$ cat config.mk
export PLATFORM = asap7
export DESIGN_NAME = clmul_arbiter
export DESIGN_NICKNAME = d
export VERILOG_FILES = /design/src/rtl/clmul_arbiter.sv
export SDC_FILE = /design/constraint.sdc
export NUM_CORES = 1
export LEC_CHECK = 0
export BUFFER_PORTS_ARGS = -buffer_cell BUFx4_ASAP7_75t_R
export CAP_MARGIN = 30
export CORE_UTILIZATION = 62
export CORNER = BC
export DETAILED_ROUTE_END_ITERATION = 10
export PLACE_DENSITY = 0.95
export SETUP_SLACK_MARGIN = 20.0
export SYNTH_ARGS = -nofsm -noshare
export SYNTH_HDL_FRONTEND = slang
export SYNTH_SLANG_ARGS = --single-unit
$ cat constraint.sdc
# times in ps, capacitances in fF
create_clock -name clk -period 360 [get_ports clk]
set_input_delay 54 -clock clk [delete_from_list [all_inputs] [get_ports clk]]
set_output_delay 54 -clock clk [all_outputs]
set_load 5 [all_outputs]
$ cat src/rtl/clmul_arbiter.sv
// Two-requester round-robin arbiter sharing one Karatsuba carry-less multiplier.
// Optional GF(2^K) reduction modulo POLY when CLMUL_REDUCE_EN is defined.
module clmul_arbiter #(
  parameter int unsigned K    = 8,
  parameter int unsigned LAT  = 2,
  parameter logic [K:0]  POLY = 9'h11B
) (
  input  logic           clk,
  input  logic           rst_n,
  input  logic           req0_valid,
  input  logic [K-1:0]   req0_a,
  input  logic [K-1:0]   req0_b,
  output logic           req0_ready,
  input  logic           req1_valid,
  input  logic [K-1:0]   req1_a,
  input  logic [K-1:0]   req1_b,
  output logic           req1_ready,
  output logic           rsp_valid,
  input  logic           rsp_ready,
  output logic           rsp_id,
  output logic [2*K-1:0] rsp_data
);

  typedef enum logic [1:0] {IDLE, BUSY, DONE} state_t;

  state_t         state_q, state_d;
  logic           rr_q, rr_d;
  logic [2:0]     cnt_q, cnt_d;
  logic [K-1:0]   a_q, a_d, b_q, b_d;
  logic           id_q, id_d;
  logic           rsp_valid_q, rsp_valid_d;
  logic           rsp_id_q, rsp_id_d;
  logic [2*K-1:0] rsp_data_q, rsp_data_d;
  logic           gnt, accept;
  logic [2*K-1:0] prod, result;

  if (K == 0 || LAT < 1 || LAT > 4 || POLY[K] != 1'b1) begin : g_bad_param
    $error("clmul_arbiter: illegal parameter combination");
  end

  function automatic logic [2*K-1:0] clmul_k(input logic [K-1:0] x, input logic [K-1:0] y);
    logic [2*K-1:0] acc;
    acc = '0;
    for (int unsigned i = 0; i < K; i++) begin
      if (x[i]) acc = acc ^ ({{K{1'b0}}, y} << i);
    end
    return acc;
  endfunction

  // One Karatsuba level: three half-size products instead of four.
  if (K == 1) begin : g_bit
    assign prod = {1'b0, a_q[0] & b_q[0]};
  end else begin : g_kara
    localparam int unsigned L = K / 2;
    logic [K-1:0]   a0, a1, b0, b1;
    logic [2*K-1:0] p0, p1, p2;
    assign a0 = K'(a_q[L-1:0]);
    assign a1 = K'(a_q[K-1:L]);
    assign b0 = K'(b_q[L-1:0]);
    assign b1 = K'(b_q[K-1:L]);
    assign p0 = clmul_k(a0, b0);
    assign p2 = clmul_k(a1, b1);
    assign p1 = clmul_k(a0 ^ a1, b0 ^ b1);
    assign prod = (p2 << (2 * L)) ^ ((p1 ^ p0 ^ p2) << L) ^ p0;
  end

`ifdef CLMUL_REDUCE_EN
  function automatic logic [K-1:0] gf_reduce(input logic [2*K-1:0] p);
    logic [2*K-1:0] r;
    int unsigned    j;
    r = p;
    for (int unsigned n = 0; n < K; n++) begin
      j = 2 * K - 1 - n;
      if (r[j]) r = r ^ ((2 * K)'(POLY) << (j - K));
    end
    return r[K-1:0];
  endfunction

  assign result = {{K{1'b0}}, gf_reduce(prod)};
`else
  assign result = prod;
`endif

  always_comb begin
    state_d     = state_q;
    rr_d        = rr_q;
    cnt_d       = cnt_q;
    a_d         = a_q;
    b_d         = b_q;
    id_d        = id_q;
    rsp_valid_d = rsp_valid_q;
    rsp_id_d    = rsp_id_q;
    rsp_data_d  = rsp_data_q;
    gnt         = 1'b0;
    accept      = 1'b0;
    req0_ready  = 1'b0;
    req1_ready  = 1'b0;
    case (state_q)
      IDLE: begin
        // Tie goes to the requester not granted last; a lone requester always wins.
        if (req0_valid && req1_valid) gnt = ~rr_q;
        else                          gnt = req1_valid;
        accept     = req0_valid | req1_valid;
        req0_ready = accept & ~gnt;
        req1_ready = accept & gnt;
        if (accept) begin
          a_d     = gnt ? req1_a : req0_a;
          b_d     = gnt ? req1_b : req0_b;
          id_d    = gnt;
          rr_d    = gnt;
          cnt_d   = 3'(LAT - 1);
          state_d = BUSY;
        end
      end
      BUSY: begin
        if (cnt_q == '0) begin
          state_d     = DONE;
          rsp_valid_d = 1'b1;
          rsp_id_d    = id_q;
          rsp_data_d  = result;
        end else begin
          cnt_d = cnt_q - 3'd1;
        end
      end
      DONE: begin
        if (rsp_ready) begin
          state_d     = IDLE;
          rsp_valid_d = 1'b0;
        end
      end
      default: state_d = IDLE;
    endcase
  end

  always_ff @(posedge clk or negedge rst_n) begin
    if (!rst_n) begin
      state_q     <= IDLE;
      rr_q        <= 1'b1;
      cnt_q       <= '0;
      a_q         <= '0;
      b_q         <= '0;
      id_q        <= 1'b0;
      rsp_valid_q <= 1'b0;
      rsp_id_q    <= 1'b0;
      rsp_data_q  <= '0;
    end else begin
      state_q     <= state_d;
      rr_q        <= rr_d;
      cnt_q       <= cnt_d;
      a_q         <= a_d;
      b_q         <= b_d;
      id_q        <= id_d;
      rsp_valid_q <= rsp_valid_d;
      rsp_id_q    <= rsp_id_d;
      rsp_data_q  <= rsp_data_d;
    end
  end

  assign rsp_valid = rsp_valid_q;
  assign rsp_id    = rsp_id_q;
  assign rsp_data  = rsp_data_q;

endmodule

==> results of run 1 <==
==> worst max-delay path: cells and delay by family (launching register included) <==
family                 cells  cell delay, ps
and+or+nand+nor            2              71
AOI/OAI and AO/OA          1              29
DFF                        1              54
buffers and inverters      1              36
==> cells in the mapped netlist, types with 7 or more instances <==
| cell type | number | area share [%] |
|---|---|---|
| OR3x1 | 7 | 1.4 |
| BUFx6f | 13 | 4.5 |
| NOR2x1 | 40 | 8.3 |
| AO221x1 | 8 | 2.8 |
| XNOR2x2 | 16 | 6.1 |
| AND2x2 | 13 | 2.7 |
| INVx1 | 36 | 3.7 |
| XOR2x1 | 8 | 3.3 |
| OR2x2 | 16 | 3.3 |
| AO32x1 | 8 | 2.2 |
| DFFASRHQNx1 | 40 | 36 |
| OA21x2 | 14 | 3.4 |
| XNOR2x1 | 28 | 12 |
| AO21x1 | 15 | 3.1 |
==> final timing paths <==
kind / startpoint / endpoint / slack, ps / cells past startpoint
worst max-delay path: state_q[1]$_DFFE_PN0P_ / req0_ready / 71 / 4
worst min-delay path: rst_n / state_q[1]$_DFFE_PN0P_ / 19 / 1
worst max register to register: state_q[1]$_DFFE_PN0P_ / a_q[2]$_DFFE_PN0P_ / 147 / 5
worst min register to register: rsp_data[0]$_DFFE_PN0P_ / rsp_data[0]$_DFFE_PN0P_ / 40 / 1
max in group asynchronous: rst_n / rr_q$_DFFE_PN1P_ / 303 / 1
min in group clk: req0_b[6] / b_q[6]$_DFFE_PN0P_ / 31 / 2
==> stage by stage <==
stage	utilization (%)	std cells	hold slack [ps]	worst slack [ps]	cell area, µm²
after detailed placement	73.0	426	39.2	118	48.6
final	74.1	434	19.0	71.1	49.3
after CTS	74.1	434	22.4	73.3	49.3
after global routing	74.1	434	21.8	63.9	49.3
after floorplan	-	334	28.2	179	43.9
after global placement	73.0	426	38.1	122	48.6
==> area by class of cell <==
| cell class | count | area [µm²] | area share, % |
|---|---|---|---|
| clock inverter | 1 | 0.0875 | 0.178 |
| clock buffer | 7 | 0.612 | 1.24 |
| timing repair buffer | 55 | 5.61 | 11.4 |
| multi-input combinational | 194 | 22.7 | 46.0 |
| sequential | 40 | 15.2 | 30.8 |
| inverter | 36 | 1.57 | 3.20 |
| tie | 41 | 1.79 | 3.64 |
| tap | 60 | 1.75 | 3.55 |
==> registers in the layout (all words and copies together), names as in the netlist, 2 cells and up <==
name	count
a_q	8
b_q	8
cnt_q	3
rsp_data	15
state_q	2
==> cells by family (layout without fill, tap and decap cells) <==
group           count (synthesis)  in the layout
xor+xnor                       52             52
buf+inv                        59             99
simple gates                   87             87
flops                          40             40
compound gates                 55             55
other cells                     2             41
==> layer usage <==
metal,global-route usage (%),routed length [µm],share of wire [%],up-vias
M1,-,-,-,986
M7,0,0,0,-
M3,19.3,379,53,195
M4,2.83,82,11,28
M5,3.02,24,3.4,0
M2,18.9,227,32,1438
M6,0,0,0,0
==> out/qor.csv, run 1 <==
stage,metric,value,unit
sta,hold_violations,0,
layout,synthToLayoutAreaGrowth,16.6,%
logic_synthesis,synth_cells,295,
clock_network,path_clk_slew,28,ps
drt,totalWireLength,714,µm
logic_synthesis,synthXorXnorAreaFrac,21.0,%
logic_synthesis,synth_simple_gate_area_share,18.2,%
die,core_region_area,66.5,µm²
logic_synthesis,synth_area,42.2,µm²
sta,drv_slew,0,
clock_network,clockBufferDepth,2,
die,initial_utilization,63.5,%
die,die_height,10.3,µm
logic_synthesis,ys_warn_count,1,
placement,port_buffers,55,
layout,layout_commonest_cell,BUFx4,
sta,clock_skew,3.81,ps
run_status,status,"complete, no violations",
critical_path,worstPathArrival,235,ps
grt,grt_pass1_wl,1190,µm
sta,rsz0062_at_grt,no,
grt,grt_start_max_net_pins,41,
critical_path,critical_path.max_stage_delay,54,ps
die,die_w,10.3,µm
flow_run,maxCapViolations,0,
critical_path,crit_type,reg -> out,
drt,drtIter0Drc,68,
critical_path,cp-end-kind,output port,
critical_path,path_cells,AND2x2 > OAI21x1 > NOR2x1 > BUFx4,
die,dieArea,105,µm²
logic_synthesis,async_flop_share,100,%
min_path,hp-class,in -> async,
drt,vias,2647,
clock_network,clockRootBuffer,BUFx2,
die,ios,57,
clock_network,cts_setup_buffers,0,
sta,fin_setup_tns,0,ps
clock_network,holdBufCountCts,0,
clock_network,cts_tree,done,
placement,gp_congestion,0.533,
drt,antenna_left,0,
layout,n_antenna_cell,0,
logic_synthesis,synthAdderAreaFrac,0,%
sta,worstMarginPinSlew,103,ps
sta,fmax,3460,MHz
logic_synthesis,synth-main-ff-cell,DFFASRHQNx1,
sta,min_period,289,ps
clock_network,cts_num_sinks,40,
critical_path,worstPathRequired,306,ps
logic_synthesis,synth_compound_area_share,14.5,%
logic_synthesis,synth_area_per_cell,0.143,µm²
logic_synthesis,seq_area_frac_synth,35.9,%
clock_network,htreeDepth,2,
critical_path,crit_slowest_cell,DFFASRHQNx1,
clock_network,cts_inserted_buffers,5,
logic_synthesis,ys_ff_latch,40,
sta,setup_viol,0,
critical_path,crit_path_max_fanout,15,
drt,drcViolationCount,0,
layout,fill_cells,330,
layout,nets,410,
die,num_rows,30,
drt,viasPerCell,6.10,
layout,layout_common_cells,"BUFx4 (55), NOR2x1 (40), DFFASRHQNx1 (40), TIEHIx1 (40), INVx1 (36)",
logic_synthesis,synth.distinct_cells,27,
grt,track_usage,9.05,%
grt,grt_pass1_vias,2644,
sta,finalCritPeriodShare,80.2,%
placement,post-dp-hpwl,569,µm
sta,max-slew-margin-rel,67.7,%
layout,drive_above_1_share,33.7,%
clock_network,cts_resized,0,
clock_network,clock_latency,40,ps
drt,dr.pass1.iters,4,
drt,wl_per_cell,1.65,µm
critical_path,critPathLaunchType,flop,
grt,gr-total-overflow,0,
logic_synthesis,synth_comb_area_leader,XOR/XNOR gates,
Power of run 1 is not shown: default switching activity piles up to over one toggle a cycle in this logic, so the estimate is an artifact.
==> run 2: changes to the inputs <==
--- a/config.mk
+++ b/config.mk
@@ -7,10 +7,10 @@
 export LEC_CHECK = 0
 export BUFFER_PORTS_ARGS = -buffer_cell BUFx4_ASAP7_75t_R
 export CAP_MARGIN = 30
-export CORE_UTILIZATION = 62
+export CORE_UTILIZATION = 52
 export CORNER = BC
 export DETAILED_ROUTE_END_ITERATION = 10
-export PLACE_DENSITY = 0.95
+export PLACE_DENSITY = 0.9
 export SETUP_SLACK_MARGIN = 20.0
 export SYNTH_ARGS = -nofsm -noshare
 export SYNTH_HDL_FRONTEND = slang
==> constraint.sdc (replaced) <==
# times in ps, capacitances in fF
create_clock -name clk -period 250 [get_ports clk]
set_input_delay 37.5 -clock clk [delete_from_list [all_inputs] [get_ports clk]]
set_output_delay 37.5 -clock clk [all_outputs]
set_load 5 [all_outputs]
==> run 2 against run 1 <==
Core utilization down 12 points. Die area up 15%. Final cell count up 2.3%. Clock skew up 0.48 ps. Global-route usage down 1.4 points.
==> out/qor.csv, run 2 (synthesis results as in run 1) <==
stage,metric,value,unit,change
clock_network,holdBufCountCts,0,,unchanged
layout,drive_above_1_share,34.7,%,+0.97 points
sta,finalCritPeriodShare,87.5,%,
sta,setup_viol,0,,unchanged
drt,vias,2658,,+0.42%
placement,gp_congestion,0.557,,+4.5%
die,die_height,11.0,µm,+7.4%
sta,fin_setup_tns,0,ps,unchanged
sta,hold_violations,0,,unchanged
sta,worstMarginPinSlew,86.0,ps,-17.3 ps
critical_path,worstPathArrival,181,ps,-54 ps
placement,post-dp-hpwl,591,µm,+3.8%
layout,synthToLayoutAreaGrowth,18.2,%,
layout,largest_reg_flops,15,,unchanged
die,die_w,11.0,µm,+7.4%
layout,nets,414,,+0.98%
min_path,hp-class,in -> async,,
critical_path,worstPathRequired,213,ps,-93 ps
critical_path,crit_slowest_cell,DFFASRHQNx1,,
drt,drcViolationCount,0,,unchanged
clock_network,clockBufferDepth,2,,unchanged
critical_path,critical_path.max_stage_delay,48,ps,-6 ps
grt,grt_pass1_wl,1200,µm,+0.67%
critical_path,cp-end-kind,output port,,
critical_path,r2r_cells,6,,+1
critical_path,crit_type,reg -> out,,
placement,port_buffers,55,,unchanged
clock_network,clockRootBuffer,BUFx2,,
grt,track_usage,7.63,%,-1.4 points
drt,drtIter0Drc,51,,-25%
layout,n_antenna_cell,0,,unchanged
drt,antenna_left,0,,unchanged
drt,wl_per_cell,1.62,µm,-1.4%
sta,drv_slew,0,,unchanged
die,core_region_area,79.9,µm²,+20%
sta,rsz0062_at_grt,no,,
die,num_rows,33,,+10%
sta,clock_skew,4.30,ps,+0.484 ps
run_status,status,"complete, no violations",,
drt,viasPerCell,5.99,,-1.8%
drt,totalWireLength,720,µm,+0.84%
critical_path,critPathLaunchType,flop,,
grt,gr-total-overflow,0,,unchanged
layout,layout_common_cells,"BUFx4 (55), DFFASRHQNx1 (40), TIEHIx1 (40)",,
sta,max-slew-margin-rel,73.1,%,+5.4 points
clock_network,cts_inserted_buffers,5,,unchanged
flow_run,maxCapViolations,0,,unchanged
sta,min_period,219,ps,
drt,dr.pass1.iters,3,,-1
critical_path,crit_path_max_fanout,12,,-3
layout,fill_cells,413,,+25%
die,dieArea,121,µm²,+15%
grt,grt_start_max_net_pins,41,,unchanged
clock_network,htreeDepth,2,,unchanged
grt,grt_pass1_vias,2552,,-3.5%
die,ios,57,,unchanged
clock_network,cts_tree,done,,
clock_network,clock_latency,40,ps,about the same
die,initial_utilization,52.9,%,-11 points
clock_network,path_clk_slew,29,ps,about the same
layout,layout_commonest_cell,BUFx4,,
critical_path,path_cells,OA21x2 > AND2x2 > BUFx4,,
sta,fmax,4570,MHz,
clock_network,cts_num_sinks,40,,unchanged
run 2: cell count changes in the layout (fill, tap and decap cells not counted):
cell / change
BUFx3: +4
BUFx2: -1
BUFx8: +1
INVx3: +1
INVx4: -1
NOR2x1: -1
NOR2x2: +1
run 2: final cells by class:
class                   instances  area [µm²]  area share, %
clock inverters                 1      0.0729          0.146
well taps                      66        1.92           3.85
inverters                      36        1.57           3.15
multi-input cells             194        22.7           45.5
clock buffers                   7       0.714           1.43
repair buffers                 59        5.96           11.9
tie cells                      41        1.79           3.59
flip-flops and latches         40        15.2           30.4
run 2: routing by layer:
metal  vias to the layer above  GRT usage [%]  routed length [µm]
M7                           -              0                   0
M6                           0              0                   0
M5                           0           2.64                  24
M4                          30           2.41                  68
M3                         142           16.3                 383
M2                        1482           15.8                 243
M1                        1004              -                   -
run 2: timing repair:
action / in CTS / in global routing
setup endpoints to repair: 1 / 0
resized for setup: 1 / 0
setup buffers: 2 / 0
run 2: worst max-delay path, delay by kind of cell, from the launching register on:
kind | cells | cell delay (ps)
AND/OR/NAND/NOR | 1 | 31
buffers and inverters | 1 | 27
flip-flops | 1 | 48
AO/OA/AOI/OAI | 1 | 32
run 2: worst paths after layout:
path	from	to	slack, ps
min in group clk	req0_b[6]	b_q[6]$_DFFE_PN0P_	15
max	rr_q$_DFFE_PN1P_	req1_ready	31
max reg2reg	a_q[3]$_DFFE_PN0P_	rsp_data[7]$_DFFE_PN0P_	40
max in group asynchronous	rst_n	rr_q$_DFFE_PN1P_	208
min reg2reg	rsp_data[14]$_DFFE_PN0P_	rsp_data[14]$_DFFE_PN0P_	39
min	rst_n	state_q[0]$_DFFE_PN0P_	2
run 2: metrics by stage:
step / worst slack (ps) / utilization [%] / hold slack (ps) / instance area, µm² / cells
2_1_floorplan: 68.9 / - / 11.7 / 43.9 / 334
3_3_place_gp: 49.5 / 61.2 / 38.3 / 48.9 / 434
3_5_place_dp: 44.9 / 61.2 / 38.5 / 48.9 / 434
4_1_cts: 32.9 / 62.5 / 6.20 / 49.9 / 444
5_1_grt: 24.8 / 62.5 / 1.14 / 49.9 / 444
6_report: 31.3 / 62.5 / 2.37 / 49.9 / 444
Power of run 2 is left out for the same reason.
==> run 3: changes to the inputs <==
--- a/config.mk
+++ b/config.mk
@@ -7,10 +7,11 @@
 export LEC_CHECK = 0
 export BUFFER_PORTS_ARGS = -buffer_cell BUFx4_ASAP7_75t_R
 export CAP_MARGIN = 30
-export CORE_UTILIZATION = 52
+export CORE_ASPECT_RATIO = 0.6
+export CORE_UTILIZATION = 62
 export CORNER = BC
 export DETAILED_ROUTE_END_ITERATION = 10
-export PLACE_DENSITY = 0.9
+export PLACE_DENSITY = 0.95
 export SETUP_SLACK_MARGIN = 20.0
 export SYNTH_ARGS = -nofsm -noshare
 export SYNTH_HDL_FRONTEND = slang
==> constraint.sdc (replaced) <==
# times in ps, capacitances in fF
create_clock -name clk -period 280 [get_ports clk]
set_input_delay 42 -clock clk [delete_from_list [all_inputs] [get_ports clk]]
set_output_delay 42 -clock clk [all_outputs]
set_load 2 [all_outputs]
==> run 3 against run 2 <==
First-iteration DRC count down 9.8%. Critical path depth up 1. Core utilization up 12 points. Design area down 1.3%. Non-clock buffer count down 3. Routed wire length up 7.6%. Global-route usage up 1.8 points.
==> out/qor.csv, run 3 (synthesis results as in run 1) <==
stage,metric,value,unit,change
critical_path,crit_slowest_cell,DFFASRHQNx1,,
min_path,hp-class,in -> async,,
clock_network,clock_latency,40,ps,about the same
placement,post-dp-hpwl,601,µm,+1.8%
critical_path,path_cells,AND2x2 > OAI21x1 > NOR2x2 > BUFx4,,
sta,clock_skew,3.26,ps,-1.03 ps
sta,fin_setup_tns,0,ps,unchanged
critical_path,r2r_end,rsp_data[7]$_DFFE_PN0P_,,
die,initial_utilization,64.3,%,+11 points
grt,grt_pass1_wl,1280,µm,+6.8%
clock_network,clockRootBuffer,BUFx2,,
placement,placed_area,48.2,µm²,-1.4%
clock_network,clockBufferDepth,2,,unchanged
die,die_w,12.7,µm,+15%
placement,place_ws,72.7,ps,+27.7 ps
critical_path,critPathLaunchType,flop,,
layout,drive_above_1_share,34.1,%,-0.52 points
die,core_region_area,65.7,µm²,-18%
drt,antenna_left,0,,unchanged
sta,hold_violations,0,,unchanged
grt,track_usage,9.48,%,+1.8 points
drt,wl_per_cell,1.84,µm,+14%
placement,dp_cells,413,,-4.8%
drt,drtIter0Drc,46,,-9.8%
critical_path,cp-end-kind,output port,,
sta,fmax,4090,MHz,
clock_network,htreeDepth,2,,unchanged
placement,gp_congestion,0.544,,-2.3%
critical_path,crit_type,reg -> out,,
grt,gr-total-overflow,0,,unchanged
flow_run,maxCapViolations,0,,unchanged
placement,port_buffers,55,,unchanged
drt,dr.pass1.iters,4,,+1
drt,viasPerCell,6.43,,+7.4%
die,num_rows,23,,-30%
critical_path,r2r_cells,6,,unchanged
critical_path,crit_path_max_fanout,11,,-1
sta,drv_slew,0,,unchanged
clock_network,cts_tree,done,,
grt,grt_pass1_vias,2658,,+4.2%
sta,finalCritPeriodShare,87.4,%,
drt,vias,2708,,+1.9%
grt,grt_start_max_net_pins,41,,unchanged
die,dieArea,106,µm²,-12%
critical_path,worstReg2RegStart,b_q[4]$_DFFE_PN0P_,,
clock_network,cts_num_sinks,40,,unchanged
sta,rsz0062_at_grt,no,,
critical_path,worstPathArrival,203,ps,+21 ps
layout,largest_reg_flops,15,,unchanged
drt,drcViolationCount,0,,unchanged
drt,totalWireLength,775,µm,+7.6%
sta,setup_viol,0,,unchanged
sta,min_period,245,ps,
layout,final_area,49.3,µm²,-1.3%
layout,stdcell_count,421,,-5.2%
die,ios,57,,unchanged
critical_path,critical_path.max_stage_delay,54,ps,+6 ps
run_status,status,"complete, no violations",,
layout,layout_commonest_cell,BUFx4,,
die,die_height,8.39,µm,-24%
layout,synthToLayoutAreaGrowth,16.7,%,
layout,layout_common_cells,"BUFx4 (55), DFFASRHQNx1 (40), TIEHIx1 (40)",,
sta,setup_ws,35.4,ps,+4.02 ps
critical_path,worstPathRequired,238,ps,+25 ps
sta,max-slew-margin-rel,65.2,%,-8.0 points
critical_path,rrSetupSlack,67,ps,+28 ps
layout,n_antenna_cell,0,,unchanged
clock_network,cts_inserted_buffers,5,,unchanged
sta,worstMarginPinSlew,111,ps,+25.5 ps
clock_network,path_clk_slew,28,ps,about the same
layout,nets,411,,-0.72%
==> run 3: changes by cell type in the layout (fill, tap and decap cells not counted) <==
cell    previous run  this run
BUFx8              2         1
BUFx12             0         2
INVx3              1         0
BUFx3              4         1
==> run 3: critical path: cells and delay by family, from the launching register on <==
| kind | cells | cell delay [ps] |
|---|---|---|
| AOI/OAI and AO/OA | 1 | 31 |
| buffers and inverters | 1 | 25 |
| DFF | 1 | 54 |
| and+or+nand+nor | 2 | 50 |
==> run 3: final cells by class <==
| type | count | area [µm²] |
|---|---|---|
| clock buffers | 8 | 1.01 |
| flip-flops and latches | 40 | 15.2 |
| repair buffers | 56 | 5.70 |
| multi-input cells | 194 | 22.7 |
| well taps | 46 | 1.34 |
| tie cells | 41 | 1.79 |
| fillers | 344 | 16.4 |
| inverters | 36 | 1.57 |
==> run 3: metrics by stage <==
stage,hold WS [ps],util (%)
CTS,11.4,74.9
floorplan,16.2,-
global placement,38.2,73.4
finish,6.58,75.0
global route,7.00,75.0
detailed placement,38.4,73.4
==> run 3: worst max path at each step <==
stage	from	to	slack [ps]	cells after the start
global placement	state_q[1]$_DFFE_PN0P_	req0_ready	78	4
finish	state_q[1]$_DFFE_PN0P_	req0_ready	35	4
detailed placement	state_q[1]$_DFFE_PN0P_	req0_ready	73	4
CTS	state_q[1]$_DFFE_PN0P_	req0_ready	26	4
global route	state_q[1]$_DFFE_PN0P_	req0_ready	27	4
floorplan	b_q[1]$_DFFE_PN0P_	rsp_data[5]$_DFFE_PN0P_	99	6
==> run 3: what timing repair did <==
item,in CTS,in global routing
endpoints found under the setup margin,0,1
setup buffers,0,0
resized for setup,0,1
hold buffers,0,0
==> run 3: routing by layer <==
metal  track usage [%]  vias up  wire [µm]
M2                22.2     1445        265
M5                2.37        0         27
M6                   0        0          0
M3                17.9      242        352
M4                4.13       29        130
M7                   0        -          0
M1                   -      992          -
Power of run 3 is left out for the same reason.
